### src/rtl/carfield_llc_cdc_dst.sv
// carfield_llc_cdc_dst
// Read side of one gray-pointer async FIFO channel on the LLC/DRAM path.
// It lives in the DRAM clock domain and does the following:
//   - samples the source's gray write pointer through a synchronizer,
//   - reads the head entry straight out of the source-owned storage array,
//   - returns its own gray read pointer to the source.
// Optional macro CARFIELD_LLC_CDC_DST_SPILL_EN inserts a one-entry
// registered output stage in front of data_o/valid_o.
module carfield_llc_cdc_dst #(
    parameter int unsigned LogDepth   = 3,
    parameter int unsigned Width      = 64,
    parameter int unsigned SyncStages = 2
) (
    input  logic                            clk_i,
    input  logic                            rst_i,
    input  logic [(2**LogDepth)*Width-1:0]  data_i,
    input  logic [LogDepth:0]               wptr_i,
    output logic [LogDepth:0]               rptr_o,
    output logic [Width-1:0]                data_o,
    output logic                            valid_o,
    input  logic                            ready_i,
    output logic [LogDepth:0]               count_o,
    output logic                            err_o
);

    localparam int unsigned Depth = 2 ** LogDepth;
    localparam int unsigned PtrW  = LogDepth + 1;

    typedef logic [PtrW-1:0] ptr_t;

    function automatic ptr_t bin2gray(input ptr_t b);
        return b ^ (b >> 1);
    endfunction

    function automatic ptr_t gray2bin(input ptr_t g);
        ptr_t b;
        b = g;
        for (int i = 1; i < int'(PtrW); i++) begin
            b = b ^ (g >> i);
        end
        return b;
    endfunction

    ptr_t             sync_q [SyncStages];
    ptr_t             sync_d [SyncStages];
    ptr_t             wsync_prev_q, wsync_prev_d;
    ptr_t             rptr_bin_q, rptr_bin_d;
    ptr_t             rptr_gray_q, rptr_gray_d;
    ptr_t             count_q, count_d;
    logic             err_q, err_d;

    ptr_t             wptr_sync;
    ptr_t             wptr_bin;
    ptr_t             wptr_bin_next;
    ptr_t             level;
    ptr_t             wsync_diff;
    logic [LogDepth-1:0] rptr_idx;
    logic [Width-1:0] head_data;
    logic             fifo_valid;
    logic             fifo_ready;
    logic             fifo_pop;

`ifdef CARFIELD_LLC_CDC_DST_SPILL_EN
    logic             spill_full_q, spill_full_d;
    logic [Width-1:0] spill_data_q, spill_data_d;
`endif

    // Write-pointer synchronizer shift chain, stage 0 samples the async input
    always_comb begin
        for (int i = 0; i < int'(SyncStages); i++) begin
            sync_d[i] = '0;
        end
        sync_d[0] = wptr_i;
        for (int i = 1; i < int'(SyncStages); i++) begin
            sync_d[i] = sync_q[i-1];
        end
    end

    // Head selection straight from the source's storage at the read index
    always_comb begin
        wptr_sync  = sync_q[SyncStages-1];
        wptr_bin   = gray2bin(wptr_sync);
        rptr_idx   = rptr_bin_q[LogDepth-1:0];
        fifo_valid = (wptr_sync != bin2gray(rptr_bin_q));
        head_data  = '0;
        for (int k = 0; k < int'(Depth); k++) begin
            if (rptr_idx == LogDepth'(k)) begin
                head_data = data_i[k*Width +: Width];
            end
        end
    end

`ifdef CARFIELD_LLC_CDC_DST_SPILL_EN
    // Spill stage refills in the same cycle it drains, so throughput stays full
    always_comb begin
        fifo_ready   = !spill_full_q || ready_i;
        fifo_pop     = fifo_valid && fifo_ready;
        spill_full_d = spill_full_q;
        spill_data_d = spill_data_q;
        if (fifo_pop) begin
            spill_full_d = 1'b1;
            spill_data_d = head_data;
        end else if (ready_i) begin
            spill_full_d = 1'b0;
        end
        valid_o = spill_full_q;
        data_o  = spill_data_q;
    end
`else
    // Head entry is presented directly; valid never looks at ready
    always_comb begin
        fifo_ready = ready_i;
        fifo_pop   = fifo_valid && fifo_ready;
        valid_o    = fifo_valid;
        data_o     = head_data;
    end
`endif

    // Read pointer advance, fill level and sticky corruption detection
    always_comb begin
        rptr_bin_d    = rptr_bin_q + ptr_t'(fifo_pop);
        rptr_gray_d   = bin2gray(rptr_bin_d);
        wptr_bin_next = gray2bin(sync_d[SyncStages-1]);
        count_d       = wptr_bin_next - rptr_bin_d;
        level         = wptr_bin - rptr_bin_q;
        wsync_diff    = wptr_sync ^ wsync_prev_q;
        wsync_prev_d  = wptr_sync;
        err_d         = err_q;
        if (level > ptr_t'(Depth)) begin
            err_d = 1'b1;
        end
        if ((wsync_diff & (wsync_diff - ptr_t'(1))) != '0) begin
            err_d = 1'b1;
        end
    end

    // State registers with synchronous reset
    always_ff @(posedge clk_i) begin
        if (rst_i) begin
            for (int i = 0; i < int'(SyncStages); i++) begin
                sync_q[i] <= '0;
            end
            wsync_prev_q <= '0;
            rptr_bin_q   <= '0;
            rptr_gray_q  <= '0;
            count_q      <= '0;
            err_q        <= 1'b0;
        end else begin
            for (int i = 0; i < int'(SyncStages); i++) begin
                sync_q[i] <= sync_d[i];
            end
            wsync_prev_q <= wsync_prev_d;
            rptr_bin_q   <= rptr_bin_d;
            rptr_gray_q  <= rptr_gray_d;
            count_q      <= count_d;
            err_q        <= err_d;
        end
    end

`ifdef CARFIELD_LLC_CDC_DST_SPILL_EN
    // Output stage registers
    always_ff @(posedge clk_i) begin
        if (rst_i) begin
            spill_full_q <= 1'b0;
            spill_data_q <= '0;
        end else begin
            spill_full_q <= spill_full_d;
            spill_data_q <= spill_data_d;
        end
    end
`endif

    assign rptr_o  = rptr_gray_q;
    assign count_o = count_q;
    assign err_o   = err_q;

endmodule

### config.mk
export PLATFORM = asap7
export DESIGN_NAME = carfield_llc_cdc_dst
export DESIGN_NICKNAME = d
export VERILOG_FILES = /design/src/rtl/carfield_llc_cdc_dst.sv
export SDC_FILE = /design/constraint.sdc
export NUM_CORES = 1
export LEC_CHECK = 0
export BUFFER_PORTS_ARGS = -buffer_cell BUFx4_ASAP7_75t_R
export CORE_AREA = 1 1 19.5 19.7
export CORNER = BC
export DETAILED_ROUTE_END_ITERATION = 7
export DIE_AREA = 0 0 20.5 20.7
export PLACE_DENSITY = 0.49
export SYNTH_ARGS = -nofsm -noshare
export SYNTH_HDL_FRONTEND = slang
export SYNTH_SLANG_ARGS = --single-unit
### constraint.sdc
# times in ps, capacitances in fF
create_clock -name clk_i -period 300 [get_ports clk_i]
set_input_delay 15 -clock clk_i [delete_from_list [all_inputs] [get_ports clk_i]]
set_output_delay 15 -clock clk_i [all_outputs]
set_load 0.5 [all_outputs]
=== Word-level counts from Yosys, hierarchy flattened ===
Memory sizes are Yosys's and may differ from the RTL's.
Index checks and enable logic that the tools add are counted.

* Memories kept: 1
* Logic and storage cells: 50
* Flip-flop bits (word level): 17
* Output and inout bits: 74
* Input port bits: 519
* Memory bits (writable): 8

* Muxes and demuxes: 15
* Eq/ne operators: 8
* $add $sub $neg: 4
* Reduce and logical (&&, ||, !) cells: 4
* $lt $le $gt $ge: 1
* Bitwise gates (word level): 12

{| class="wikitable"
|+ Memory list
! name !! words !! width !! rd ports !! clocked after memory_dff !! write ports !! line !! source
|-
| sync_q || 2 || 4 || 2 || 0 || 2 || 44 || <nowiki>ptr_t sync_q [SyncStages];</nowiki>
|}

{| class="wikitable"
|+ Operators by type and width
! cell !! count
|-
| $mux 64 || 8
|-
| $xor 4x3->4 || 4
|-
| $eq 3x3->1 const B || 4
|-
| $mux 4 || 2
|-
| $sub 4x4->4 || 2
|-
| $xor 4x1->4 || 2
|-
| $xor 4x2->4 || 2
|-
| $eq 3x2->1 const B || 2
|-
| $mux 1 || 5
|-
| $add 4x1->4 || 1
|-
| $and 4x4->4 || 1
|-
| $gt 4x4->1 const B || 1
|-
| $ne 4x4->1 || 1
|-
| $reduce_bool 4->1 || 1
|-
| $sub 4x1->4 const B || 1
|-
| $xor 4x4->4 || 1
|-
| $eq 3x1->1 const B || 1
|-
| $logic_not 3->1 || 1
|-
| $or 1x1->1 || 2
|-
| $reduce_bool 2->1 || 1
|-
| $logic_and 1x1->1 || 1
|}

=== Depth between registers and ports, before layout ===
Gate-level depths: netlist of the first run.

* Depth after elaboration: 9
* Depth in mapped cells: 12
* Gate-level depth less buffers: 10

=== Worst setup path after synthesis of the first run ===
Ideal clock, no wire load.

* Path kind: register -> register
* Start point: reg rptr_bin_q[2]
* End point: reg count_q[2] (netlist: count_o[2])
* Arrival: 266.2 ps
* Setup slack: 18.8 ps
* Period minus slack after synthesis: 281.2 ps
* Stages on the path, launching flop included: 13
* Setup time: 15.0 ps
* Data required time: 285.0 ps
* Path through: DFFHQNx1 BUFx6f XNOR2x2 OR3x1 AO22x2 BUFx6f AOI21x1 NOR2x1 NAND2x1 FAx1 XNOR2x2 XNOR2x2 AND2x2

* Cells in the longest elaborated chain, start to end: 5

{| class="wikitable"
|+ RTL lines
! item !! line !! source
|-
| start, declared || 47 || <nowiki>ptr_t rptr_bin_q, rptr_bin_d;</nowiki>
|-
| start signal, assigned || 153 || <nowiki>rptr_bin_q <= rptr_bin_d;</nowiki>
|-
| $xor 4x3->4 || 32 || <nowiki>return b ^ (b >> 1);</nowiki>
|-
| $ne 4x4->1 || 84 || <nowiki>fifo_valid = (wptr_sync != bin2gray(rptr_bin_q));</nowiki>
|-
| via valid_o || 20 || <nowiki>output logic valid_o,</nowiki>
|-
| $logic_and 1x1->1 || 113 || <nowiki>fifo_pop = fifo_valid && fifo_ready;</nowiki>
|-
| $add 4x1->4 || 121 || <nowiki>rptr_bin_d = rptr_bin_q + ptr_t'(fifo_pop);</nowiki>
|-
| $sub 4x4->4 || 124 || <nowiki>count_d = wptr_bin_next - rptr_bin_d;</nowiki>
|-
| end signal, assigned || 155 || <nowiki>count_q <= count_d;</nowiki>
|-
| end, declared || 49 || <nowiki>ptr_t count_q, count_d;</nowiki>
|}

The timed path passes the listed nets, and every way through them passes these cells.
A chain may end at the register's enable or synchronous reset.

=== Final worst setup path of the first run ===
* Start point: reg rptr_bin_q[2]
* End point: reg count_q[2] (netlist: count_o[2])

* Cells in the longest elaborated chain, start to end: 5

{| class="wikitable"
|+ RTL lines
! item !! line
|-
| $xor 4x3->4 || 32
|-
| $ne 4x4->1 || 84
|-
| $logic_and 1x1->1 || 113
|-
| $add 4x1->4 (*) || 121
|-
| $sub 4x4->4 (*) || 124
|}

Mark *: on every way between the ends. The rest lies on a longest branch, timed or not.

==> summary.md, run 1 <==
| Metric | Value |
|---|---|
| Crit Path Max Fanout | 5 |
| Startpoint Class | flop |
| CTS Buf Count | 3 |
| Drt total wl | 4.95 mm |
| Post-Route Skew | 2.38 ps |
| Adder-Cell Fraction of Synth Area | 0.718% |
| Commonest cells after routing, fill and taps aside | 595 x BUFx4, 127 x AO22x1, 102 x AO32x1 |
| Via density | 7.96 |
| Ys flop type | DFFHQNx1 |
| Worst hold path class | input port to flop |
| IO buf count | 592 |
| Core area | between 300 and 400 um2 |
| Unique masters post-synth | 33 |
| Placed Cells | 1230 |
| Clock-pin transition on the worst setup and hold timing paths | 19 ps |
| Fmax | 3430 MHz |
| Detailed Place HPWL | 4.09 mm |
| Clk sinks | 24 |
| Final Hold Fails | 0 |
| FILL cells | around 1800 |
| Layout Nets | 1630 |
| Overflow after GRT | 0 |
| Drt pass-1 iters | 4 |
| Critical path's most frequent cell | XNOR2x2 |
| Asr flop ratio synth | 0% |
| Max-slew headroom | 71.4% |
| Slew Viols, Final | 0 |
| Antenna Cells | 0 |
| Max_cap viols | 0 |
| Crit path largest cell delay | 49 ps |
| Crit share post-route | 97.1% |
| Post-synthesis compound-gate area fraction | 53.8% |
| Worst-path cell chain | BUFx3, XNOR2x1, NAND3x1, AO22x2, AND3x1, NOR2x1, NAND2x1, FAx1, XNOR2x2, XNOR2x2, AND2x2 |
| Fin area | 128 um2 |
| Simple-gate share of the synthesized area | 19.5% |
| Rows | between 60 and 70 |
| Starting density of the core | 19.2% |
| Setup ws final | 8.75 ps |
| Area growth from synthesis to layout | 97.0% |
| Placed instance area | 126 um2 |
| Routability Congestion | 0.659 |
| Drc violations | 0 |
| Die Height | 20.7 um |
| Cell Pwr Density | 6410 nW/um2 |
| Pin count of the biggest net entering global routing | 101 |
| Post-synthesis sequential area ratio | 10.8% |
| H-tree depth | 1 |
| Xor-xnor portion of the synthesized cell area | under 10% |
| Worst-Skew Late Latency | just under 40 ps |
| Cell count after synthesis | 553 |
| M4 WL | 921 um |
| Global-route wire length before repair | 6.50 mm |
| Vias in the first global route | 9127 |
| Worst-case clock buffer depth | 2 |
| Global-route usage over all layers | 13.2% |
| Syn_nets | ~1100 |
| Synth warn | 1 |
| Routed WL per cell | 3.98 um |
| Synthesized flop and latch total | 24 |
| Area of the mapped netlist | between 60 and 70 um2 |
| Root Driver | BUFx4 |
| Final ANT Viol Nets | 0 |
| Setup violators final | 0 |
| M2 WL | 1.52 mm |
| Post-route insts no fill | 1245 |
| Share of cells above drive strength 1 | 64.1% |
| P_leak | 90.3 nW |
| Worst-Margin Slew | 91.4 ps |
| DR WL M3 | 1.84 mm |
| Crit path DAT | between 300 and 400 ps |
| Initial DRC count | 140 |
| Setup WS pre-CTS | 12.6 ps |
| Min Tclk post-route | 291 ps |
| Final core occ | 37.8% |
| Commonest non-fill, non-tap cell in the layout | BUFx4 |
| Vias | just under 10000 |
| Die X | around 21 um |
| Setup TNS | 0 ps |
| Total die area | 424 um2 |
| Mapped Avg Cell Area | 0.118 um2 |
| Hold_ws | 2.01 ps |
| Power, Total | around 800 uW |
| CTS tree | done |
| Largest family of logic cells by synthesized area | compound AO/OA/AOI/OAI gates |
| Total I/O pin count | slightly below 600 |
| Status | completed |
| Max VDD drop | 0.00237 V |
| Critical Path Slowest Stage Cell | DFFHQNx2 |
| Critical path class | flop to flop |
| Critical Path RT | around 330 ps |
| CP Capture Type | flop |
-- routing by layer --
layer / global-route usage, % / share of wire, %
M6: 0 / 0
M3: 21.3 / 37
M5: 9.95 / 14
M4: 10.9 / 19
M2: 24.2 / 31
M7: 0 / 0
-- synthesized netlist by cell type (2+ instances only) --
master	instances	area, um2
AO22x1	128	16.8
OR4x1	51	5.21
XOR2x2	3	0.481
BUFx3	2	0.175
AO222x2	14	2.45
NAND3x1	4	0.642
OR2x2	3	0.262
AO32x1	102	11.9
OR3x1	17	1.49
AND2x2	26	2.27
AOI21x1	4	0.467
MAJx2	2	0.262
BUFx2	70	5.10
NOR2x1	15	1.31
AO21x1	22	1.92
NAND2x1	4	0.350
XNOR2x2	15	2.41
DFFHQNx1	24	7.00
OA211x2	3	0.350
AND3x1	11	0.962
BUFx6f	5	0.729
INVx1	17	0.744
-- final cells by class --
type / count / area [um2] / share of cell area [%]
tap: 136 / 3.97 / 3.10
clock buffer: 4 / 0.379 / 0.296
timing repair buffer: 630 / 64.5 / 50.4
inverter: 17 / 0.802 / 0.626
multi-input combinational: 434 / 51.3 / 40.1
sequential: 24 / 7.03 / 5.49
-- repair_timing --
action                                 CTS  global route
setup endpoints to repair               64            46
endpoints found under the hold margin   16             0
setup buffers                            0             5
resized for setup                        7            16
hold buffers                             5             0
cloned                                   0             1
pin swaps                                0             5
-- worst max-delay path, delay by kind of cell, from the launching register on --
family / cells / cell delay, ps
DFF: 1 / 49
adders and majority gates: 1 / 20
buffers and inverters: 1 / 20
AOI/OAI and AO/OA: 1 / 27
and+or+nand+nor: 5 / 104
xor gates and xnor gates: 3 / 61
-- power breakdown --
group	total [mW]	leakage (nW)	switching (mW)	internal, mW
logic	0.618	86.0	0.181	0.437
clock network	0.0645	0.272	0.0361	0.0284
registers	0.138	3.98	0.00525	0.132
total	0.820	90.3	0.222	0.598
-- registers in the layout (all words and copies together) (netlist names) --
register	cells
count_o	4
err_o	1
rptr_bin_q	4
rptr_o	3
sync_q	8
wsync_prev_q	4
-- cells by family after synthesis --
family                   after synthesis
AO/OA/AOI/OAI                        280
adder cells (fa/ha/maj)                3
buffers and inverters                 95
AND/OR/NAND/NOR                      132
flip-flops                            24
XOR/XNOR                              19
-- final timing paths --
kind                            start                      end  slack [ps]  depth (start not counted)
max          rptr_bin_q[2]$_SDFF_PP0_    count_o[2]$_SDFF_PP0_           9                         11
min                         wptr_i[1]  sync_q[0][1]$_SDFF_PP0_           2                          3
max reg2reg  rptr_bin_q[2]$_SDFF_PP0_    count_o[2]$_SDFF_PP0_           9                         11
min reg2reg   sync_q[0][1]$_SDFF_PP0_  sync_q[0][5]$_SDFF_PP0_          43                          1
No activity file was read; power rests on OpenSTA's default activity.
==> inputs of run 2 (changes only) <==
Settings changed: CORE_AREA 1 1 19.5 19.7 to 1 1 19.3 19.5, DIE_AREA 0 0 20.5 20.7 to 0 0 20.3 20.5, PLACE_DENSITY 0.49 to 0.5.
Clock period 300 ps to 360 ps, I/O delays scaled along.
==> run 2 against run 1 <==
Effect of this change: the run now ends with setup timing unresolved; register-to-register slack improved by 61 ps; sequential share of layout area up 0.073 points; wire length fell by 3.6%; via count fell by 1.9%; non-clock buffer count decreased by 14; clock skew is 0.34 ps higher; hold slack better by 1.2 ps; critical path depth fell by 5; clock power is 13% lower; power fell by 17%; sequential power down 15%; critical path type is now flop to primary output; critical endpoint is now data_o[43]; largest power group unchanged.
==> summary.md, run 2 (same netlist as run 1, synthesis figures left out) <==
| Metric | Value |
|---|---|
| Overflow after GRT | 0 (unchanged) |
| Slew Viols, Final | 0 (unchanged) |
| Worst hold path class | input port to flop |
| Core area | 335 um2 (-1.2%) |
| Root Driver | BUFx4 |
| Global-route usage over all layers | 12.9% (-0.32 points) |
| Violated checks | setup timing |
| Critical path class | flop to primary output |
| IO buf count | 592 (unchanged) |
| Share of cells above drive strength 1 | 63.3% (-0.82 points) |
| Fin area | 126 um2 (-1.3%) |
| Cell Pwr Density | 5370 nW/um2 (-16%) |
| Drc violations | 0 (unchanged) |
| Routed WL per cell | 3.88 um (-2.5%) |
| Max-slew headroom | 38.7% (-33 points) |
| Final core occ | 37.7% (-0.058 points) |
| FILL cells | 1663 (-5.0%) |
| Status | complete, but fails checks |
| Rows | 68 (unchanged) |
| Clock-pin transition on the worst setup and hold timing paths | 22 ps (+3 ps) |
| Max VDD drop | 0.00161 V (-32%) |
| Starting density of the core | 19.4% (+0.23 points) |
| CTS Buf Count | 3 (unchanged) |
| Die X | 20.3 um (-0.98%) |
| Via density | 7.90 (-0.76%) |
| Antenna Cells | 0 (unchanged) |
| Setup WS pre-CTS | 66.1 ps (+53.5 ps) |
| Detailed Place HPWL | 3.89 mm (-5.1%) |
| Post-Route Skew | 2.72 ps (+0.341 ps) |
| Global-route wire length before repair | 6.25 mm (-3.8%) |
| Fmax | between 2000 and 3000 MHz |
| Placed instance area | 125 um2 (-0.58%) |
| Setup bufs post-CTS | 0 (unchanged) |
| Clk sinks | 24 (unchanged) |
| Critical Path Slowest Stage Cell | AO222x2 |
| Setup ws final | -6.14 ps (-14.9 ps) |
| H-tree depth | 1 (unchanged) |
| Drt pass-1 iters | 4 (unchanged) |
| Hold_ws | 3.21 ps (+1.20 ps) |
| Layout Nets | 1616 (-0.86%) |
| Crit path DAT | 348 ps (+24 ps) |
| Max_cap viols | 0 (unchanged) |
| Crit-path leading delay family | compound AO/OA/AOI/OAI gates |
| Startpoint Class | flop |
| Max reg flops | 8 (unchanged) |
| Worst-case clock buffer depth | 2 (unchanged) |
| Crit share post-route | 102% |
| Area growth from synthesis to layout | 94.4% |
| Vias | 9719 (-1.9%) |
| Worst-Skew Late Latency | 41 ps (+2 ps) |
| Total die area | 416 um2 (-1.9%) |
| Pin count of the biggest net entering global routing | 115 (+14%) |
| Die Height | 20.5 um (-0.97%) |
| Min Tclk post-route | roughly 370 ps |
| Final ANT Viol Nets | 0 (unchanged) |
| Crit Path Max Fanout | 97 (+92) |
| Placed Cells | 1221 (-0.73%) |
| Vias in the first global route | 9013 (-1.2%) |
| Top reg by flops | sync_q |
| Worst-path cell chain | NOR2x2, BUFx6f, BUFx16f, AO222x2, OR3x1, BUFx4 |
| P_leak | 87.8 nW (-2.7%) |
| Commonest cells after routing, fill and taps aside | 595 x BUFx4, 128 x AO22x1, 102 x AO32x1 |
| Routability Congestion | 0.636 (-3.5%) |
| Commonest non-fill, non-tap cell in the layout | BUFx4 |
| Post-route insts no fill | 1231 (-1.1%) |
| Setup violators final | 8 (+8) |
| Drt total wl | 4.77 mm (-3.6%) |
| Initial DRC count | 181 (+29%) |
| Buf/Inv on CP | 3 (+2) |
| Critical Path RT | 342 ps (+9 ps) |
| Final Hold Fails | 0 (unchanged) |
| Worst-Margin Slew | 196 ps (+105 ps) |
| CTS tree | done |
| CP Capture Type | primary output |
| Total I/O pin count | 593 (unchanged) |
| Crit path largest cell delay | 65 ps (+15 ps) |
| RSZ-0062 raised after global routing | false |
## run 2: changes by cell type in the layout (fill, tap and decap cells not counted), sizes merged
cell	previous run	this run
BUF	634	619
INV	17	18
## run 2: path summary, 6_finish.rpt
check / from / to / slack [ps] / cells past startpoint
setup / recovery: rptr_bin_q[0]$_SDFF_PP0_ / data_o[43] / -6 / 6
hold / removal: wptr_i[0] / sync_q[0][0]$_SDFF_PP0_ / 3 / 3
setup reg to reg: rptr_bin_q[0]$_SDFF_PP0_ / count_o[2]$_SDFF_PP0_ / 70 / 10
hold reg to reg: sync_q[0][1]$_SDFF_PP0_ / sync_q[0][5]$_SDFF_PP0_ / 44 / 1
## run 2: stage by stage
| step | power (mW) | TNS (ps) |
|---|---|---|
| after global routing | 0.702 | 0 |
| after floorplan | 0.306 | 0 |
| after detailed placement | 0.627 | 0 |
| final | 0.678 | -30.1 |
| after CTS | 0.683 | 0 |
| after global placement | 0.628 | 0 |
## run 2: report_power, final
group | internal (mW) | switching (mW)
logic | 0.359 | 0.146
clock network | 0.0217 | 0.0346
registers | 0.110 | 0.00722
## run 2: cell type report
type,instances,area (um2),share of cell area (%)
multi-input cells,434,51.2,40.5
clock inverters,1,0.0729,0.0577
well taps,136,3.97,3.14
repair buffers,616,63.0,49.9
clock buffers,3,0.306,0.242
flip-flops and latches,24,7.03,5.56
inverters,17,0.758,0.600
## run 2: routing by layer
layer | part of all wire (%) | wire length, um | track usage, % | up-vias
M7 | 0 | 0 | 0 | -
M6 | 0 | 0 | 0 | 0
M5 | 14 | 663 | 9.32 | 2
M4 | 18 | 841 | 9.84 | 392
M3 | 36 | 1720 | 20.4 | 1023
M2 | 32 | 1540 | 25.1 | 4858
M1 | - | - | - | 3444
## run 2: what timing repair did
action                     4_1_cts  5_1_grt
hold buffers                     5        0
hold endpoints to repair        15        0
resized for setup                0        1
setup endpoints to repair        0        2
## run 2: worst min-delay path: stages
cell and delay, ps:
BUFx2 10, BUFx4 17, AND2x2 13
==> inputs of run 3 (changes only) <==
--- a/config.mk
+++ b/config.mk
@@ -10,2 +10,3 @@
 export CORNER = BC
+export CTS_CLUSTER_SIZE = 24
 export DETAILED_ROUTE_END_ITERATION = 7
--- a/constraint.sdc
+++ b/constraint.sdc
@@ -4,2 +4,2 @@
 set_output_delay 18 -clock clk_i [all_outputs]
-set_load 0.5 [all_outputs]
+set_load 10 [all_outputs]
==> run 3 against run 2 <==
Effect of this change: sequential power about the same; die area unchanged; first-iteration DRC count up 5.5%; wire length up 1.7%; largest power group unchanged; power up 27%; critical path depth down 1; fmax up 0.16%; largest cell class unchanged; the run still ends with setup timing unresolved; sequential cell count unchanged; non-clock buffer count up 1; cell count about the same.
==> summary.md, run 3 (same netlist as run 1, synthesis figures left out) <==
| Metric | Value |
|---|---|
| Area growth from synthesis to layout | 94.3% (about the same) |
| Max Used Layer | M7 |
| M4 WL | 879 um (+4.5%) |
| Core area | 335 um2 (unchanged) |
| Detailed Place HPWL | 3.96 mm (+1.9%) |
| Max-slew headroom | 27.9% (-11 points) |
| Slew Viols, Final | 0 (unchanged) |
| Crit-path leading delay family | compound AO/OA/AOI/OAI gates |
| Routability Congestion | 0.633 (-0.47%) |
| Max VDD drop | 0.00174 V (+7.6%) |
| Overflow after GRT | 0 (unchanged) |
| M2 WL | 1.57 mm (+1.9%) |
| Critical path class | flop to primary output |
| Commonest cells after routing, fill and taps aside | 595 x BUFx4, 127 x AO22x1, 102 x AO32x1 |
| Via density | 7.91 (+0.23%) |
| Setup TNS | -29.0 ps (+1.02 ps) |
| Clk sinks | 24 (unchanged) |
| CTS tree | done |
| Buf/Inv on CP | 2 (-1) |
| Worst-Skew Late Latency | 40 ps (-2 ps) |
| Vias in the first global route | 9056 (+0.48%) |
| Antenna Cells | 0 (unchanged) |
| Final Hold Fails | 0 (unchanged) |
| Vias | 9749 (+0.31%) |
| Worst hold path class | input port to flop |
| Critical Path RT | 342 ps (about the same) |
| Post-route insts no fill | 1232 (+0.081%) |
| Global-route wire length before repair | 6.39 mm (+2.2%) |
| Pin count of the biggest net entering global routing | 115 (unchanged) |
| Crit path DAT | 348 ps (about the same) |
| Drc violations | 0 (unchanged) |
| Drt pass-1 iters | 4 (unchanged) |
| Initial DRC count | 191 (+5.5%) |
| Routed WL per cell | 3.94 um (+1.6%) |
| Final ANT Viol Nets | 0 (unchanged) |
| Die X | 20.3 um (unchanged) |
| Setup violators final | 9 (+1) |
| Total I/O pin count | 593 (unchanged) |
| Total die area | 416 um2 (unchanged) |
| Post-Route Skew | 1.56 ps (-1.16 ps) |
| Top reg by flops | sync_q |
| CTS Buf Count | 3 (unchanged) |
| Max reg flops | 8 (unchanged) |
| Layout Nets | 1617 (+0.062%) |
| Worst-Margin Slew | 231 ps (+34.6 ps) |
| Setup ws final | -5.57 ps (+0.572 ps) |
| Max_cap viols | 0 (unchanged) |
| Cell Pwr Density | 6810 nW/um2 (+27%) |
| Startpoint Class | flop |
| Commonest non-fill, non-tap cell in the layout | BUFx4 |
| DR WL M3 | 1.74 mm (+0.81%) |
| Crit share post-route | 102% (-0.16 points) |
| Root Driver | BUFx4 |
| Worst-case clock buffer depth | 2 (unchanged) |
| Min Tclk post-route | 366 ps (-0.572 ps) |
| Crit path largest cell delay | 69 ps (+4 ps) |
| Fmax | 2740 MHz (+0.16%) |
| Placed Cells | 1223 (+0.16%) |
| Rows | 68 (unchanged) |
| Clock-pin transition on the worst setup and hold timing paths | 19 ps (-3 ps) |
| RSZ-0062 raised after global routing | false |
| Drt total wl | 4.85 mm (+1.7%) |
| Critical Path Slowest Stage Cell | AO222x2 |
| Violated checks | setup timing |
| H-tree depth | 1 (unchanged) |
| Starting density of the core | 19.4% (unchanged) |
| IO buf count | 592 (unchanged) |
| Status | complete, but fails checks |
| Global-route usage over all layers | 13.2% (+0.31 points) |
| P_leak | 87.8 nW (about the same) |
| Die Height | 20.5 um (unchanged) |
| Crit Path Max Fanout | 114 (+18%) |
| Worst-path cell chain | NOR2x2, BUFx6f, AO222x2, OR3x1, BUFx4 |
| Share of cells above drive strength 1 | 63.3% (about the same) |
| CP Capture Type | primary output |
-- run 3: changes by cell type in the layout (fill, tap and decap cells not counted), sizes merged --
cell,previous run,this run
BUF,619,621
INV,18,17
-- run 3: worst min-delay path: stages --
cell    delay, ps
BUFx2          10
BUFx4          17
AND2x2         13
-- run 3: report_power, final --
group | switching (mW) | internal (mW)
registers | 0.00655 | 0.110
clock network | 0.0308 | 0.0237
logic | 0.326 | 0.362
total | 0.364 | 0.496
-- run 3: final timing paths --
path | from | to | slack (ps) | cells past startpoint
setup / recovery | rptr_bin_q[0]$_SDFF_PP0_ | data_o[47] | -6 | 5
hold / removal | wptr_i[1] | sync_q[0][1]$_SDFF_PP0_ | 5 | 3
setup reg to reg | rptr_bin_q[0]$_SDFF_PP0_ | count_o[2]$_SDFF_PP0_ | 66 | 10
hold reg to reg | sync_q[0][1]$_SDFF_PP0_ | sync_q[0][5]$_SDFF_PP0_ | 43 | 1
-- run 3: stage by stage --
| step | area (um2) | worst slack, ps | util [%] | total power [mW] | hold WS, ps |
|---|---|---|---|---|---|
| 6_report | 126 | -5.57 | 37.7 | 0.860 | 5.07 |
| 5_1_grt | 126 | 0.939 | 37.7 | 0.884 | 3.90 |
| 4_1_cts | 126 | 12.3 | 37.7 | 0.864 | 4.92 |
| 3_5_place_dp | 125 | 58.0 | 37.4 | 0.809 | 37.7 |
| 3_3_place_gp | 125 | 58.2 | 37.4 | 0.810 | 37.7 |
| 2_1_floorplan | 65.0 | 72.2 | - | 0.488 | 20.2 |
-- run 3: area by class of cell --
type | instances | area, um2
Multi-Input combinational cell | 434 | 51.2
Fill cell | 1773 | 209
Sequential cell | 24 | 7.01
Inverter | 17 | 0.758
Timing Repair Buffer | 617 | 62.9
Clock buffer | 4 | 0.379
Tap cell | 136 | 3.97
-- run 3: what timing repair did --
item                       in CTS  in global routing
hold endpoints to repair       15                  0
setup endpoints to repair       0                 29
gates resized for setup         0                  3
setup buffers                   0                  0
hold buffers                    5                  0
-- run 3: metal layers --
| metal | GRT usage [%] | up-vias |
|---|---|---|
| M1 | - | 3445 |
| M5 | 9.16 | 6 |
| M7 | 0 | - |
| M4 | 10.7 | 389 |
| M6 | 0 | 4 |
| M3 | 20.8 | 992 |
| M2 | 25.6 | 4913 |
